==> config.mk <==
export PLATFORM = ihp-sg13g2
export DESIGN_NAME = proc_n
export DESIGN_NICKNAME = d
export VERILOG_FILES = /design/src/rtl/proc_n_pkg.sv /design/src/rtl/proc_n_regn.sv /design/src/rtl/proc_n.sv
export SDC_FILE = /design/constraint.sdc
export NUM_CORES = 1
export LEC_CHECK = 0
export BUFFER_PORTS_ARGS = -buffer_cell sg13g2_buf_2
export CAP_MARGIN = 20
export CORE_UTILIZATION = 63
export CTS_BUF_LIST = sg13g2_buf_4 sg13g2_buf_8 sg13g2_buf_16
export DETAILED_ROUTE_END_ITERATION = 6
export HOLD_SLACK_MARGIN = 0.1
export PLACE_DENSITY = 0.83
export SLEW_MARGIN = 15
export SYNTH_ARGS = -nofsm -noshare
export SYNTH_HDL_FRONTEND = slang
export SYNTH_HIERARCHICAL = 1
export SYNTH_SLANG_ARGS = --single-unit
==> constraint.sdc <==
create_clock -name Clock -period 4.65 [get_ports Clock]
set_input_delay 0.2325 -clock Clock [delete_from_list [all_inputs] [get_ports Clock]]
set_output_delay 0.2325 -clock Clock [all_outputs]
set_load 0.02 [all_outputs]
==> src/rtl/proc_n_pkg.sv <==
// Shared encodings for the proc_n multi-cycle processor: opcodes, step states
// and bus-source selects.
package proc_n_pkg;

    localparam logic [2:0] OP_MV   = 3'b000;
    localparam logic [2:0] OP_MVI  = 3'b001;
    localparam logic [2:0] OP_ADD  = 3'b010;
    localparam logic [2:0] OP_SUB  = 3'b011;
    localparam logic [2:0] OP_AND  = 3'b100;
    localparam logic [2:0] OP_OR   = 3'b101;
    localparam logic [2:0] OP_XOR  = 3'b110;
    localparam logic [2:0] OP_MVNZ = 3'b111;

    typedef enum logic [1:0] {
        T0 = 2'd0,
        T1 = 2'd1,
        T2 = 2'd2,
        T3 = 2'd3
    } step_t;

    typedef enum logic [1:0] {
        SEL_NONE = 2'd0,
        SEL_DIN  = 2'd1,
        SEL_G    = 2'd2,
        SEL_REG  = 2'd3
    } bus_sel_t;

    function automatic logic is_alu_op(input logic [2:0] op);
        return (op == OP_ADD) || (op == OP_SUB) || (op == OP_AND) ||
               (op == OP_OR)  || (op == OP_XOR);
    endfunction

endpackage

==> src/rtl/proc_n_regn.sv <==
// W-bit storage register with load enable and synchronous active-low clear.
// Used for the general registers, the ALU operand A, the result G and the IR.
module regn #(
    parameter int W = 16
) (
    input  logic         clock,
    input  logic         clear_n,
    input  logic         en,
    input  logic [W-1:0] d,
    output logic [W-1:0] q
);

    always_ff @(posedge clock) begin
        if (!clear_n) begin
            q <= '0;
        end else if (en) begin
            q <= d;
        end
    end

endmodule

==> src/rtl/proc_n.sv <==
// Multi-cycle processor: NUM_REGS registers of DATA_W bits sharing one bus,
// one instruction fetched from DIN per Run, executed in 1 to 3 further steps.
//
// state | meaning
// T0    | idle / fetch: IR <= DIN when Run, bus idle
// T1    | mv/mvi/mvnz complete here; ALU ops latch Rx into A
// T2    | ALU op: G <= A op Ry
// T3    | ALU op: Rx <= G, instruction complete
module proc_n
    import proc_n_pkg::*;
#(
    parameter int DATA_W   = 16,
    parameter int NUM_REGS = 8
) (
    input  logic              Clock,
    input  logic              Resetn,
    input  logic [DATA_W-1:0] DIN,
    input  logic              Run,
    output logic              Done,
    output logic [DATA_W-1:0] BusWires
);

    localparam int REG_AW = $clog2(NUM_REGS);
    localparam int IR_W   = 3 + 2 * REG_AW;

    step_t               step_q;
    step_t               step_d;
    bus_sel_t            bus_sel;
    logic [REG_AW-1:0]   reg_sel;

    logic [IR_W-1:0]     ir_q;
    logic                ir_en;
    logic [2:0]          op;
    logic [REG_AW-1:0]   rx;
    logic [REG_AW-1:0]   ry;

    logic [DATA_W-1:0]   r_q [NUM_REGS];
    logic [NUM_REGS-1:0] r_en;
    logic                rx_wr;

    logic [DATA_W-1:0]   a_q;
    logic                a_en;
    logic [DATA_W-1:0]   g_q;
    logic                g_en;
    logic [DATA_W-1:0]   alu_y;

    assign op = ir_q[IR_W-1 -: 3];
    assign rx = ir_q[2*REG_AW-1 -: REG_AW];
    assign ry = ir_q[REG_AW-1:0];

    // ---------------- storage ----------------
    regn #(.W(IR_W)) u_ir (
        .clock   (Clock),
        .clear_n (Resetn),
        .en      (ir_en),
        .d       (DIN[IR_W-1:0]),
        .q       (ir_q)
    );

    regn #(.W(DATA_W)) u_a (
        .clock   (Clock),
        .clear_n (Resetn),
        .en      (a_en),
        .d       (BusWires),
        .q       (a_q)
    );

    regn #(.W(DATA_W)) u_g (
        .clock   (Clock),
        .clear_n (Resetn),
        .en      (g_en),
        .d       (alu_y),
        .q       (g_q)
    );

    for (genvar i = 0; i < NUM_REGS; i++) begin : g_reg
        assign r_en[i] = rx_wr && (rx == REG_AW'(i));

        regn #(.W(DATA_W)) u_r (
            .clock   (Clock),
            .clear_n (Resetn),
            .en      (r_en[i]),
            .d       (BusWires),
            .q       (r_q[i])
        );
    end

    // ---------------- control FSM ----------------
    always_ff @(posedge Clock) begin
        if (!Resetn) begin
            step_q <= T0;
        end else begin
            step_q <= step_d;
        end
    end

    always_comb begin
        step_d  = step_q;
        bus_sel = SEL_NONE;
        reg_sel = '0;
        ir_en   = 1'b0;
        a_en    = 1'b0;
        g_en    = 1'b0;
        rx_wr   = 1'b0;
        Done    = 1'b0;

        case (step_q)
            T0: begin
                if (Run) begin
                    ir_en  = 1'b1;
                    step_d = T1;
                end
            end

            T1: begin
                case (op)
                    OP_MV: begin
                        bus_sel = SEL_REG;
                        reg_sel = ry;
                        rx_wr   = 1'b1;
                        Done    = 1'b1;
                        step_d  = T0;
                    end
                    OP_MVI: begin
                        bus_sel = SEL_DIN;
                        rx_wr   = 1'b1;
                        Done    = 1'b1;
                        step_d  = T0;
                    end
                    OP_MVNZ: begin
                        // Condition is the G left behind by the most recent ALU op.
                        bus_sel = SEL_REG;
                        reg_sel = ry;
                        rx_wr   = (g_q != '0);
                        Done    = 1'b1;
                        step_d  = T0;
                    end
                    default: begin
                        bus_sel = SEL_REG;
                        reg_sel = rx;
                        a_en    = 1'b1;
                        step_d  = T2;
                    end
                endcase
            end

            T2: begin
                if (is_alu_op(op)) begin
                    bus_sel = SEL_REG;
                    reg_sel = ry;
                    g_en    = 1'b1;
                    step_d  = T3;
                end else begin
                    step_d  = T0;
                end
            end

            T3: begin
                if (is_alu_op(op)) begin
                    bus_sel = SEL_G;
                    rx_wr   = 1'b1;
                    Done    = 1'b1;
                end
                step_d = T0;
            end

            default: step_d = T0;
        endcase
    end

    // ---------------- ALU ----------------
    always_comb begin
        alu_y = '0;
        case (op)
            OP_ADD:  alu_y = a_q + BusWires;
            OP_SUB:  alu_y = a_q - BusWires;
            OP_AND:  alu_y = a_q & BusWires;
            OP_OR:   alu_y = a_q | BusWires;
            OP_XOR:  alu_y = a_q ^ BusWires;
            default: alu_y = '0;
        endcase
    end

    // ---------------- bus mux ----------------
    always_comb begin
        BusWires = '0;
        case (bus_sel)
            SEL_DIN:  BusWires = DIN;
            SEL_G:    BusWires = g_q;
            SEL_REG:  BusWires = r_q[reg_sel];
            default:  BusWires = '0;
        endcase
    end

endmodule

### Yosys cells after proc, flatten, opt, wreduce, memory -nomap -nowiden

Cells that the tools add are included.
W data, S select, Z words.

| cells by class | value |
|---|---|
| add/sub/neg operators | 2 |
| $mul | 0 |
| divide/modulo/power cells | 0 |
| magnitude comparators | 1 |
| equality and inequality tests | 21 |
| shift operators | 0 |
| mux-type cells | 25 |
| bitwise logic cells | 4 |
| reductions and logical operators | 19 |

Operator list:

| kind | count |
|---|---|
| $pmux W16 S5 | 1 |
| $bmux W16 S3 | 1 |
| $pmux W16 S3 | 1 |
| $mux W16 | 2 |
| $eq A3 B3 Y1 const B | 8 |
| $add A16 B16 Y16 | 1 |
| $and A16 B16 Y16 | 1 |
| $or A16 B16 Y16 | 1 |
| $reduce_bool A16 Y1 | 1 |
| $sub A16 B16 Y16 | 1 |
| $xor A16 B16 Y16 | 1 |
| $eq A3 B2 Y1 const B | 4 |
| $pmux W3 S2 | 2 |
| $mux W2 | 5 |
| $eq A2 B2 Y1 const B | 4 |
| $logic_and A1 B1 Y1 | 8 |
| $pmux W2 S4 | 1 |
| $mux W1 | 7 |
| $eq A3 B1 Y1 const B | 2 |
| $logic_not A3 Y1 | 2 |
| $pmux W1 S2 | 3 |
| $pmux W2 S3 | 1 |
| $eq A2 B1 Y1 const B | 2 |
| $ge A4 B4 Y1 const B | 1 |
| other kinds (7) | 11 |

| word-level totals | value |
|---|---|
| bits in registers | 171 |
| latch bits | 0 |
| memory bits (writable) | 0 |
| bits in read-only memories | 0 |
| bits of input ports | 19 |
| output and inout bits | 17 |
| memories | 0 |

### Logic depth before layout (Yosys ltp)

Gate-level depths: netlist of the first run.

| depth | value |
|---|---|
| word-level depth | 14 |
| gate-level depth with buffers | 28 |

### Modules after synthesis

The synthesis of the first run kept the hierarchy.

Modules (own cells, without submodules):

| module | instances | cells an instance | area an instance (µm²) |
|---|---|---|---|
| regn (g_reg[0].u_r ...) | 10 | 52 | 1335.4 |
| proc_n | 1 | 549 | 6299.0 |
| regn (u_ir) | 1 | 29 | 738.5 |

### Worst setup path after synthesis of the first run

No wires, ideal clock.

| timing path | value |
|---|---|
| path kind | reg2reg |
| from | register u_ir.q[7] |
| to | register u_g.q[14] |
| data arrival time | 3.425 ns |
| data required time | 4.533 ns |
| path slack | 1.108 ns |
| cell stages (with the launch flop) | 26 |
| path buffers | 6 |
| cells stage by stage | dfrbpq_1 buf_8 and3_2 a221oi_1 buf_2 nor2_2 buf_8 buf_8 buf_2 buf_1 mux2_1 mux4_1 and2_1 a221oi_1 inv_1 xnor2_1 nor2_1 nor4_2 o21ai_1 a22oi_1 nand4_1 o21ai_1 a21o_1 nand3_1 mux2_1 and2_1 |

| between the ends | value |
|---|---|
| cells in the longest elaborated chain, start to end | 14 |
| elaborated cells between the ends (all ways) | 36 |
| those cells by class | add/sub: 2; eq/ne: 10; mux: 14; bitwise: 4; reduce/logical: 6 |

RTL lines:

| element | RTL line | text |
|---|---|---|
| start: declaration | proc_n_regn.sv:10 | `output logic [W-1:0] q` |
| start signal: assignment | proc_n_regn.sv:15 | `q <= '0;` |
| start signal: assignment | proc_n_regn.sv:17 | `q <= d;` |
| $eq A3 B2 Y1 | proc_n_pkg.sv:29 | `return (op == OP_ADD) \|\| (op == OP_SUB) \|\| (op == OP_AND) \|\|` |
| $logic_or A1 B1 Y1 (3 in a row) | proc_n_pkg.sv:29 |  |
| $logic_or A1 B1 Y1 | proc_n_pkg.sv:30 | `(op == OP_OR) \|\| (op == OP_XOR);` |
| $mux W3 | proc_n.sv:148 | `if (is_alu_op(op)) begin` |
| $pmux W3 S2 | proc_n.sv:107 | `case (step_q)` |
| $not A3 Y4 (not written as such) | proc_n.sv:190 | `SEL_REG: BusWires = r_q[reg_sel];` |
| $bmux W16 S3 | proc_n.sv:190 |  |
| $mux W16 (not written as such) (2 in a row) | proc_n.sv:190 |  |
| $pmux W16 S3 (*) | proc_n.sv:187 | `case (bus_sel)` |
| net BusWires[10] | proc_n.sv:20 | `output logic [DATA_W-1:0] BusWires` |
| $sub A16 B16 Y16 / $add A16 B16 Y16 (equally long branches) | proc_n.sv:176, proc_n.sv:175 |  |
| $pmux W16 S5 (*) | proc_n.sv:174 | `case (op)` |
| net alu_y[14] | proc_n.sv:45 | `logic [DATA_W-1:0] alu_y;` |
| end signal: assignment | proc_n_regn.sv:15 |  |
| end signal: assignment | proc_n_regn.sv:17 |  |
| end: declaration | proc_n_regn.sv:10 |  |

The timed path passes the listed nets; every way through them passes the cells marked *. The select of a mux whose other input is x is not followed.
A chain may end at the register's enable or synchronous reset.

### Final worst setup path of the first run

| timing path | value |
|---|---|
| from | register step_q[0] |
| to | register u_g.q[14] |

| between the ends | value |
|---|---|
| cells in the longest elaborated chain, start to end | 9 |
| elaborated cells between the ends (all ways) | 20 |
| those cells by class | add/sub: 2; eq/ne: 6; mux: 8; bitwise: 4 |

RTL lines:

| element | RTL line | text |
|---|---|---|
| start: declaration | proc_n.sv:26 | `step_t step_q;` |
| start signal: assignment | proc_n.sv:93 | `step_q <= step_d;` |
| $eq A2 B2 Y1 / $eq A2 B1 Y1 (equally long branches) | proc_n.sv:107 |  |
| $pmux W3 S2 | proc_n.sv:107 |  |
| $not A3 Y4 (not written as such) | proc_n.sv:190 |  |
| $bmux W16 S3 | proc_n.sv:190 |  |
| $mux W16 (not written as such) (2 in a row) | proc_n.sv:190 |  |
| $pmux W16 S3 (*) | proc_n.sv:187 |  |
| $sub A16 B16 Y16 (tied with other cells) | proc_n.sv:176 | `OP_SUB: alu_y = a_q - BusWires;` |
| $pmux W16 S5 (*) | proc_n.sv:174 |  |
| net alu_y[14] | proc_n.sv:45 |  |

Marks and branches as above.

==> flow_summary_export.csv, run 1 <==
group,metric,value,unit
global_route,grt_max_degree,17,
yosys,yosysTopAreaCellShare,41.1,%
layout,multi_input_area,10200,sq um
setup_path,path_delay_family,"simple AND/OR/NAND/NOR gates",
routing,metal3WireLength,17600,um
outcome,violations,"max-fanout violations",
yosys,ys_top_cells_by_area,"dfrbpq_1, mux2_1, and2_1",
clock_network,clk_pin_slew,0.03,ns
timing,slew-limit-headroom,79.0,%
clock_network,cts_buffer_depth,3,
setup_path,crit_buf_inv,3,
flow_run,cap_violations,0,
routing,dr_wl_metal4,2210,um
setup_path,critPathMaxStageDelay,0.29,ns
clock_network,insertion_delay,0.38,ns
die,dieWidth,215,um
global_route,grt_overflow,0,
timing,timing.final.crit_share,92.7,%
clock_network,h-tree-depth,5,
placement,io_buffers,35,
die,rows,47,
power_and_ir_drop,max-vdd-ir-drop,5900,uV
power_and_ir_drop,leakage,0.734,uW
routing,post_drt_wl_per_cell,29.4,um
setup_path,critPathKind,"reg2reg",
placement,dp_cells,1319,
timing,clock-skew-final,0.0132,ns
timing,min_period,4.31,ns
clock_network,cts_buffers,49,
yosys,synth_top_area_cell,"dfrbpq_1",
yosys,netlist-cell-type-count,38,
routing,drc,0,
timing,setup_violations,0,
yosys,synth_area,20400,sq um
timing,finalSetupTns,0,ns
yosys,yosys_warnings,14,
setup_path,cp-start-kind,"flop",
timing,fmax,232,MHz
layout,fill_cells,1341,
layout,finalNonFillerCells,1386,
setup_path,crit_path_end_kind,"flop",
routing,vias_per_cell,6.46,
placement,placed_area,21100,sq um
die,die_h,215,um
timing,worstMarginPinSlew,0.528,ns
setup_path,cp.arrival,4.57,ns
timing,rsz0062_at_grt,"no",
die,n_tap_cell,0,
placement,gp_congestion,0.458,
global_route,antenna_found_initial,0,
timing,fanout_violations,1,
setup_path,cp_max_fo,7,
timing,hold_violations,0,
layout,seq_area,8380,sq um
layout,drive_gt1_share,11.3,%
yosys,syn_inst,1098,
layout,fin_area,22800,sq um
yosys,ys.flop_type,"dfrbpq_1",
global_route,grt_usage,11.9,%
placement,dp_hpwl,29300,um
setup_path,cpMostUsedCell,"buf_1",
clock_network,post_cts_resized,0,
outcome,status,"finished, violations left",
routing,drt_iter0_markers,700,
routing,routed_wl,40700,um
timing,slew_violations,0,
global_route,grt_first_pass_wirelength,63300,um
layout,areaGrowthSynthToFinish,11.7,%
routing,first_pass_iters,5,
setup_path,required,4.91,ns
min_path,hold_path_class,"in2reg",
clock_network,cts_tree,"done",
yosys,syn_area_per_cell,18.6,sq um
die,die_area,46200,sq um
die,io_pins,36,
power_and_ir_drop,power_density,166,nW/um^2
layout,nNetsFinal,1396,
routing,final_antenna_net_count,0,
clock_network,clock-root-buffer,"buf_8",
global_route,grt_pass1_vias,9012,
yosys,yosysMostFrequentCell,"and2_1",
clock_network,cts.sinks,171,
die,coreArea,31900,sq um
routing,vias,8952,
die,start_util,63.9,%
routing,metal2_length,20900,um
yosys,seq_area_frac_synth,41.1,%
setup_path,crit_slowest_cell,"and4_1",
layout,num_antenna_cells,0,
yosys,yosys_register_bits,171,
yosys,synthTopCellsByCount,"and2_1, dfrbpq_1, mux2_1",
setup_path,crit_chain,"buf_1 -> nand3b_1 -> a221oi_1 -> nor2_2 -> buf_1 -> buf_1 -> mux4_1 -> nand2_1 -> nand4_1 -> nor4_2 -> and4_1 -> nand3_1 -> nand2_1 -> xnor2_1 -> nor2_2 -> nor4_2 -> o21ai_1 -> a22oi_1 -> nand4_1 -> o21ai_1 -> a21o_1 -> nand3_1 -> mux2_1 -> and2_1",
==> per-stage QoR <==
stage / power [uW] / utilization, % / setup WS [ns] / hold WS (ns)
floorplan: 2210 / - / 1.11 / 0.318
global placement: 2250 / 66.2 / 0.695 / 0.362
detailed placement: 2250 / 66.2 / 0.483 / 0.376
CTS: 3780 / 71.3 / 0.422 / 0.119
global route: 3880 / 71.4 / 0.0212 / 0.102
finish: 3790 / 71.4 / 0.339 / 0.137
==> path summary, 6_finish.rpt <==
path                 startpoint                  to  slack, ns  cells after the start
min                      DIN[2]           u_ir/q[2]       0.14                      3
min reg2reg  g_reg[7].u_r/q[10]  g_reg[7].u_r/q[10]       0.39                      2
max reg2reg           step_q[0]           u_g/q[14]       0.34                     24
max                   step_q[0]           u_g/q[14]       0.34                     24
==> placed cells by master (no fill, tap or decap), drive strengths merged, types with 12 or more instances in the layout <==
cell type / n
mux2: 217
buf: 199
and2: 186
dfrbpq: 171
tiehi: 171
o21ai: 59
nor2: 50
nand2: 45
inv: 44
xnor2: 38
a21oi: 33
a221oi: 24
nand3: 21
a22oi: 16
mux4: 16
nand4: 15
nand2b: 12
==> state kept, by name, indices dropped and copies added (netlist names) <==
register and flops:
g.u_r/q 128, u_a/q 16, step_q 2, u_g/q 16
u_ir/q 9
==> report_power, final <==
group	switching [uW]	total [uW]	internal (uW)
combinational	148	243	94.9
sequential	5.52	2000	2000
clock	515	1540	1030
total	668	3790	3120
==> worst reg2reg max path: stages (launching register included) <==
cell and delay (ns):
dfrbpq_1 0.23, buf_1 0.17, nand3b_1 0.11, a221oi_1 0.28, nor2_2 0.17, buf_1 0.16
buf_1 0.21, mux4_1 0.15, nand2_1 0.12, nand4_1 0.25, nor4_2 0.26, and4_1 0.29
nand3_1 0.11, nand2_1 0.07, xnor2_1 0.20, nor2_2 0.13, nor4_2 0.15, o21ai_1 0.15
a22oi_1 0.13, nand4_1 0.23, o21ai_1 0.18, a21o_1 0.14, nand3_1 0.09, mux2_1 0.13
and2_1 0.07
==> logic make-up (layout without fill, tap and decap cells) <==
group	count (synthesis)	after routing	synth area share (%)
muxes	233	233	22.8
buffers and inverters	119	248	8.58
other	12	171	0.427
xor gates and xnor gates	40	40	2.85
DFF	171	171	41.1
and+or+nand+nor	382	382	17.0
AOI/OAI and AO/OA	141	141	7.24
==> layout make-up <==
class / instances / area share, %
Timing Repair Buffer: 155 / 5.43
Clock inverter: 11 / 0.263
Multi-Input combinational cell: 796 / 44.7
Tie cell: 171 / 5.45
Sequential cell: 171 / 36.8
Clock buffer: 49 / 6.60
Inverter: 33 / 0.789
==> metal layers <==
layer   global-route usage [%]  vias up  share of wire, %
Metal2                    30.0     4224                51
Metal1                       -     4350                 -
Metal5                       0        -              0.12
Metal4                   0.410        6               5.4
Metal3                    18.2      372                43
==> timing repair <==
| item | 4_1_cts | 5_1_grt |
|---|---|---|
| setup buffers | 0 | 2 |
| hold buffers | 3 | 2 |
| endpoints found under the setup margin | 0 | 1 |
| endpoints found under the hold margin | 3 | 2 |
Power figures use the tool's default switching activity.
==> run 2: changes to the inputs <==
Settings changed: ABC_AREA set to 1, CORE_UTILIZATION 63 to 64.
==> flow_summary_export.csv, run 2 <==
group,metric,value,unit
timing,slew_violations,0,
global_route,antenna_found_initial,0,
setup_path,required,4.90,ns
setup_path,cp.arrival,4.32,ns
clock_network,cts_buffer_depth,3,
yosys,yosysMostFrequentCell,"nand2_1",
routing,final_antenna_net_count,0,
placement,gp_congestion,0.501,
layout,final_cell_mix,"nand2_1, inv_1, dfrbpq_1, tiehi, buf_1",
timing,fanout_violations,1,
global_route,grt_overflow,0,
timing,finalSetupTns,0,ns
routing,vias,11774,
timing,hold_violations,0,
layout,drive_gt1_share,15.5,%
die,n_tap_cell,0,
yosys,synth_top_area_cell,"dfrbpq_1",
placement,placed_area,24500,sq um
routing,vias_per_cell,5.30,
clock_network,cts_buffers,49,
clock_network,cts_tree,"done",
layout,final_util,71.7,%
global_route,grt_max_degree,17,
clock_network,cts.sinks,171,
routing,routed_wl,45400,um
die,io_pins,36,
setup_path,critPathKind,"reg2reg",
timing,timing.final.crit_share,87.4,%
timing,clock-skew-final,0.00614,ns
die,rows,50,
min_path,hold_path_class,"in2reg",
setup_path,crit_path_end_kind,"flop",
global_route,grt_first_pass_wirelength,73200,um
layout,areaGrowthSynthToFinish,9.41,%
yosys,syn_area_per_cell,12.6,sq um
layout,fill_cells,1762,
setup_path,cp-start-kind,"flop",
die,dieWidth,228,um
yosys,yosys_register_bits,171,
global_route,grt_pass1_vias,11444,
clock_network,clk_pin_slew,0.03,ns
timing,worstMarginPinSlew,1.05,ns
setup_path,crit_slowest_cell,"a22oi_1",
outcome,violations,"max-fanout violations",
routing,first_pass_iters,4,
yosys,seq_area_frac_synth,35.1,%
setup_path,cp_max_fo,8,
timing,setup_violations,0,
clock_network,insertion_delay,0.37,ns
placement,io_buffers,35,
timing,min_period,4.06,ns
yosys,yosysTopAreaCellShare,35.1,%
die,start_util,65.5,%
timing,fmax,246,MHz
layout,num_antenna_cells,0,
die,die_h,228,um
layout,regMostFlops,"g.u_r/q",
routing,drt_iter0_markers,638,
yosys,synthTopCellsByCount,"nand2_1, inv_1, dfrbpq_1",
setup_path,critPathMaxStageDelay,0.31,ns
yosys,ys_top_cells_by_area,"dfrbpq_1, nand2_1, inv_1",
die,coreArea,36500,sq um
yosys,synth_area,23900,sq um
clock_network,clock-root-buffer,"buf_8",
clock_network,h-tree-depth,5,
yosys,ys.flop_type,"dfrbpq_1",
layout,multi_input_area,10800,sq um
routing,drc,0,
timing,rsz0062_at_grt,"no",
layout,final_common_cell,"nand2_1",
clock_network,post-cts-setup-buffers,0,
outcome,status,"finished, violations left",
layout,fin_area,26200,sq um
power_and_ir_drop,leakage,0.803,uW
layout,largest_register_ffs,128,
layout,nNetsFinal,2232,
layout,seq_area,8380,sq um
yosys,yosys_warnings,14,
yosys,syn_inst,1902,
layout,largest_registers,"g.u_r/q (128), u_a/q (16), u_g/q (16)",
global_route,grt_usage,11.8,%
power_and_ir_drop,max-vdd-ir-drop,3900,uV
timing,slew-limit-headroom,58.1,%
placement,dp_hpwl,35400,um
yosys,netlist-cell-type-count,30,
routing,post_drt_wl_per_cell,20.4,um
die,die_area,52100,sq um
power_and_ir_drop,power_density,165,nW/um^2
flow_run,cap_violations,0,
run 2: metrics by stage:
stage               hold WS (ns)  power, uW  instances  worst slack [ns]
floorplan                  0.318       2670       2061              1.45
global placement           0.337       2760       2154             0.879
detailed placement         0.337       2790       2154             0.696
CTS                        0.102       4320       2221             0.618
global route               0.101       4470       2222             0.266
finish                     0.122       4320       2222             0.586
run 2: layout make-up:
class,instances,share of cell area (%)
Sequential cell,171,32.0
Inverter,438,10.4
Multi-Input combinational cell,1206,41.5
Tie cell,171,4.75
Clock buffer,49,5.75
Timing Repair Buffer,176,5.40
Clock inverter,11,0.229
run 2: routing by layer:
| layer | wire [um] | track usage [%] | vias to the layer above |
|---|---|---|---|
| Metal1 | - | - | 6167 |
| Metal2 | 23800 | 30.1 | 5191 |
| Metal3 | 18700 | 17.8 | 412 |
| Metal4 | 2730 | 0.444 | 4 |
| Metal5 | 55 | 0 | - |
run 2: timing repair:
action | CTS | global route
gates resized for setup | 0 | 0
hold endpoints to repair | 6 | 1
hold buffers | 7 | 1
run 2: path summary, 6_finish.rpt:
check / from / end / slack, ns / cells past startpoint
hold reg to reg: g_reg[2].u_r/q[13] / g_reg[2].u_r/q[13] / 0.35 / 3
setup / recovery: u_ir/q[7] / u_g/q[15] / 0.59 / 34
setup reg to reg: u_ir/q[7] / u_g/q[15] / 0.59 / 34
hold / removal: DIN[2] / u_ir/q[2] / 0.12 / 5
run 2: kinds of logic after synthesis:
group,share of synthesized area [%]
AOI/OAI and AO/OA,5.55
xor gates and xnor gates,1.21
buffers and inverters,19.2
DFF,35.1
other,0.364
and+or+nand+nor,38.6
run 2: critical path: cells and delay by family, from the launching register on:
kind | cells | cell delay, ns
buffers and inverters | 6 | 0.93
and+or+nand+nor | 22 | 1.85
DFF | 1 | 0.26
AOI/OAI and AO/OA | 4 | 0.67
xor gates and xnor gates | 2 | 0.26
run 2: report_power, final:
group	switching (uW)	internal [uW]
clock	501	1030
combinational	434	280
sequential	23.1	2060
==> run 3: changes to the inputs <==
Settings changed: CORE_UTILIZATION 64 to 25, PLACE_DENSITY 0.83 to 0.47, SLEW_MARGIN 15 to 20.
==> flow_summary_export.csv, run 3 (same netlist as run 2, synthesis figures left out) <==
group,metric,value,unit
timing,setup_violations,0,
layout,num_antenna_cells,0,
clock_network,post_cts_resized,0,
setup_path,crit_path_end_kind,"flop",
outcome,violations,"max-fanout violations",
routing,metal3WireLength,25500,um
setup_path,cp-startpoint,"u_ir/q[7]",
clock_network,cts_buffers,49,
routing,routed.top_layer,"Metal4",
power_and_ir_drop,max-vdd-ir-drop,10300,uV
placement,io_buffers,35,
power_and_ir_drop,power_density,185,nW/um^2
timing,fin_ws,0.656,ns
clock_network,cts.sinks,171,
layout,largest_registers,"g.u_r/q (128), u_a/q (16), u_g/q (16)",
timing,clock-skew-final,0.00687,ns
setup_path,crit_slowest_cell,"nand2_1",
global_route,grt_pass1_vias,11590,
global_route,grt_first_pass_wirelength,82000,um
global_route,grt_max_degree,17,
routing,vias,11323,
routing,drc,0,
timing,min_period,3.99,ns
min_path,hp-start,"Resetn",
die,n_tap_cell,0,
placement,gp_congestion,0.445,
global_route,antenna_found_initial,0,
global_route,grt_usage,6.08,%
placement,dp_hpwl,42700,um
die,io_pins,36,
layout,largest_register_ffs,128,
setup_path,crit_buf_inv,5,
timing,fmax,250,MHz
clock_network,clock-root-buffer,"buf_16",
timing,worstMarginPinSlew,1.15,ns
clock_network,cts_buffer_depth,3,
setup_path,cp.arrival,4.17,ns
layout,final_common_cell,"nand2_1",
layout,fill_cells,6612,
routing,dr_wl_metal4,1180,um
timing,fanout_violations,1,
clock_network,hold_buffers,0,
global_route,grt_overflow,0,
timing,slew_violations,0,
setup_path,cp_max_fo,8,
die,die_area,118000,sq um
setup_path,path_delay_family,"simple AND/OR/NAND/NOR gates",
routing,final_antenna_net_count,0,
clock_network,h-tree-depth,5,
placement,dpl_worst_slack,0.656,ns
die,die_h,344,um
routing,routed_wl,54300,um
outcome,status,"finished, violations left",
timing,timing.final.crit_share,85.9,%
setup_path,critPathMaxStageDelay,0.26,ns
routing,post_drt_wl_per_cell,24.5,um
setup_path,r2r-start,"u_ir/q[7]",
setup_path,cp.depth,35,
timing,finalSetupTns,0,ns
min_path,hold_path_class,"in2reg",
setup_path,required,4.83,ns
die,dieWidth,344,um
routing,metal2_length,27700,um
clock_network,clk_pin_slew,0.02,ns
routing,first_pass_iters,5,
timing,rsz0062_at_grt,"no",
layout,areaGrowthSynthToFinish,11.9,%
die,rows,81,
power_and_ir_drop,leakage,4.34,uW
layout,nNetsFinal,2223,
layout,drive_gt1_share,15.8,%
layout,regMostFlops,"g.u_r/q",
clock_network,cts_tree,"done",
die,coreArea,94500,sq um
layout,final_cell_mix,"nand2_1, inv_1, dfrbpq_1, tiehi, nand2_2",
flow_run,cap_violations,0,
min_path,hold_depth,3,
die,start_util,25.3,%
timing,hold_violations,0,
clock_network,post-cts-setup-buffers,0,
clock_network,insertion_delay,0.30,ns
setup_path,cp-start-kind,"flop",
setup_path,critPathKind,"reg2reg",
timing,hold_slack,0.172,ns
routing,drt_iter0_markers,549,
timing,slew-limit-headroom,54.1,%
setup_path,ff2ff_path_depth,35,
routing,vias_per_cell,5.12,
run 3: area by class of cell:
cell class                 instances  area, sq um  area share [%]
multi-input combinational       1206        10800            40.6
inverter                         438         2710            10.1
sequential                       171         8380            31.3
tie                              171         1240            4.64
clock inverter                    11         59.9           0.224
timing repair buffer             167         1290            4.82
clock buffer                      49         2220            8.31
run 3: path summary, 6_finish.rpt:
| path | endpoint | slack (ns) |
|---|---|---|
| setup / recovery | u_g/q[15] | 0.66 |
| hold / removal | g_reg[0].u_r/q[0] | 0.17 |
| setup reg to reg | u_g/q[15] | 0.66 |
| hold reg to reg | g_reg[0].u_r/q[13] | 0.34 |
run 3: worst min-delay path, stage by stage:
cell and delay (ns):
buf_2 0.12, nand2_1 0.06, nor2b_1 0.03
run 3: metal layers:
layer,track usage (%),vias up
Metal4,0.0178,0
Metal1,-,6156
Metal5,0,-
Metal3,10.6,161
Metal2,14.0,5006
run 3: power breakdown:
part / internal [uW] / switching, uW / total (uW)
sequential: 2060 / 22.7 / 2080
combinational: 278 / 441 / 719
clock: 1530 / 606 / 2140
total: 3870 / 1070 / 4940
run 3: per-stage QoR:
step	cells	utilization, %	total power (uW)	instance area, sq um
6_report	2213	28.3	4940	26700
5_1_grt	2213	28.3	5140	26700
4_1_cts	2213	28.3	4970	26700
3_5_place_dp	2153	25.9	2810	24500
3_3_place_gp	2153	25.9	2810	24500
2_1_floorplan	2061	-	2670	25100
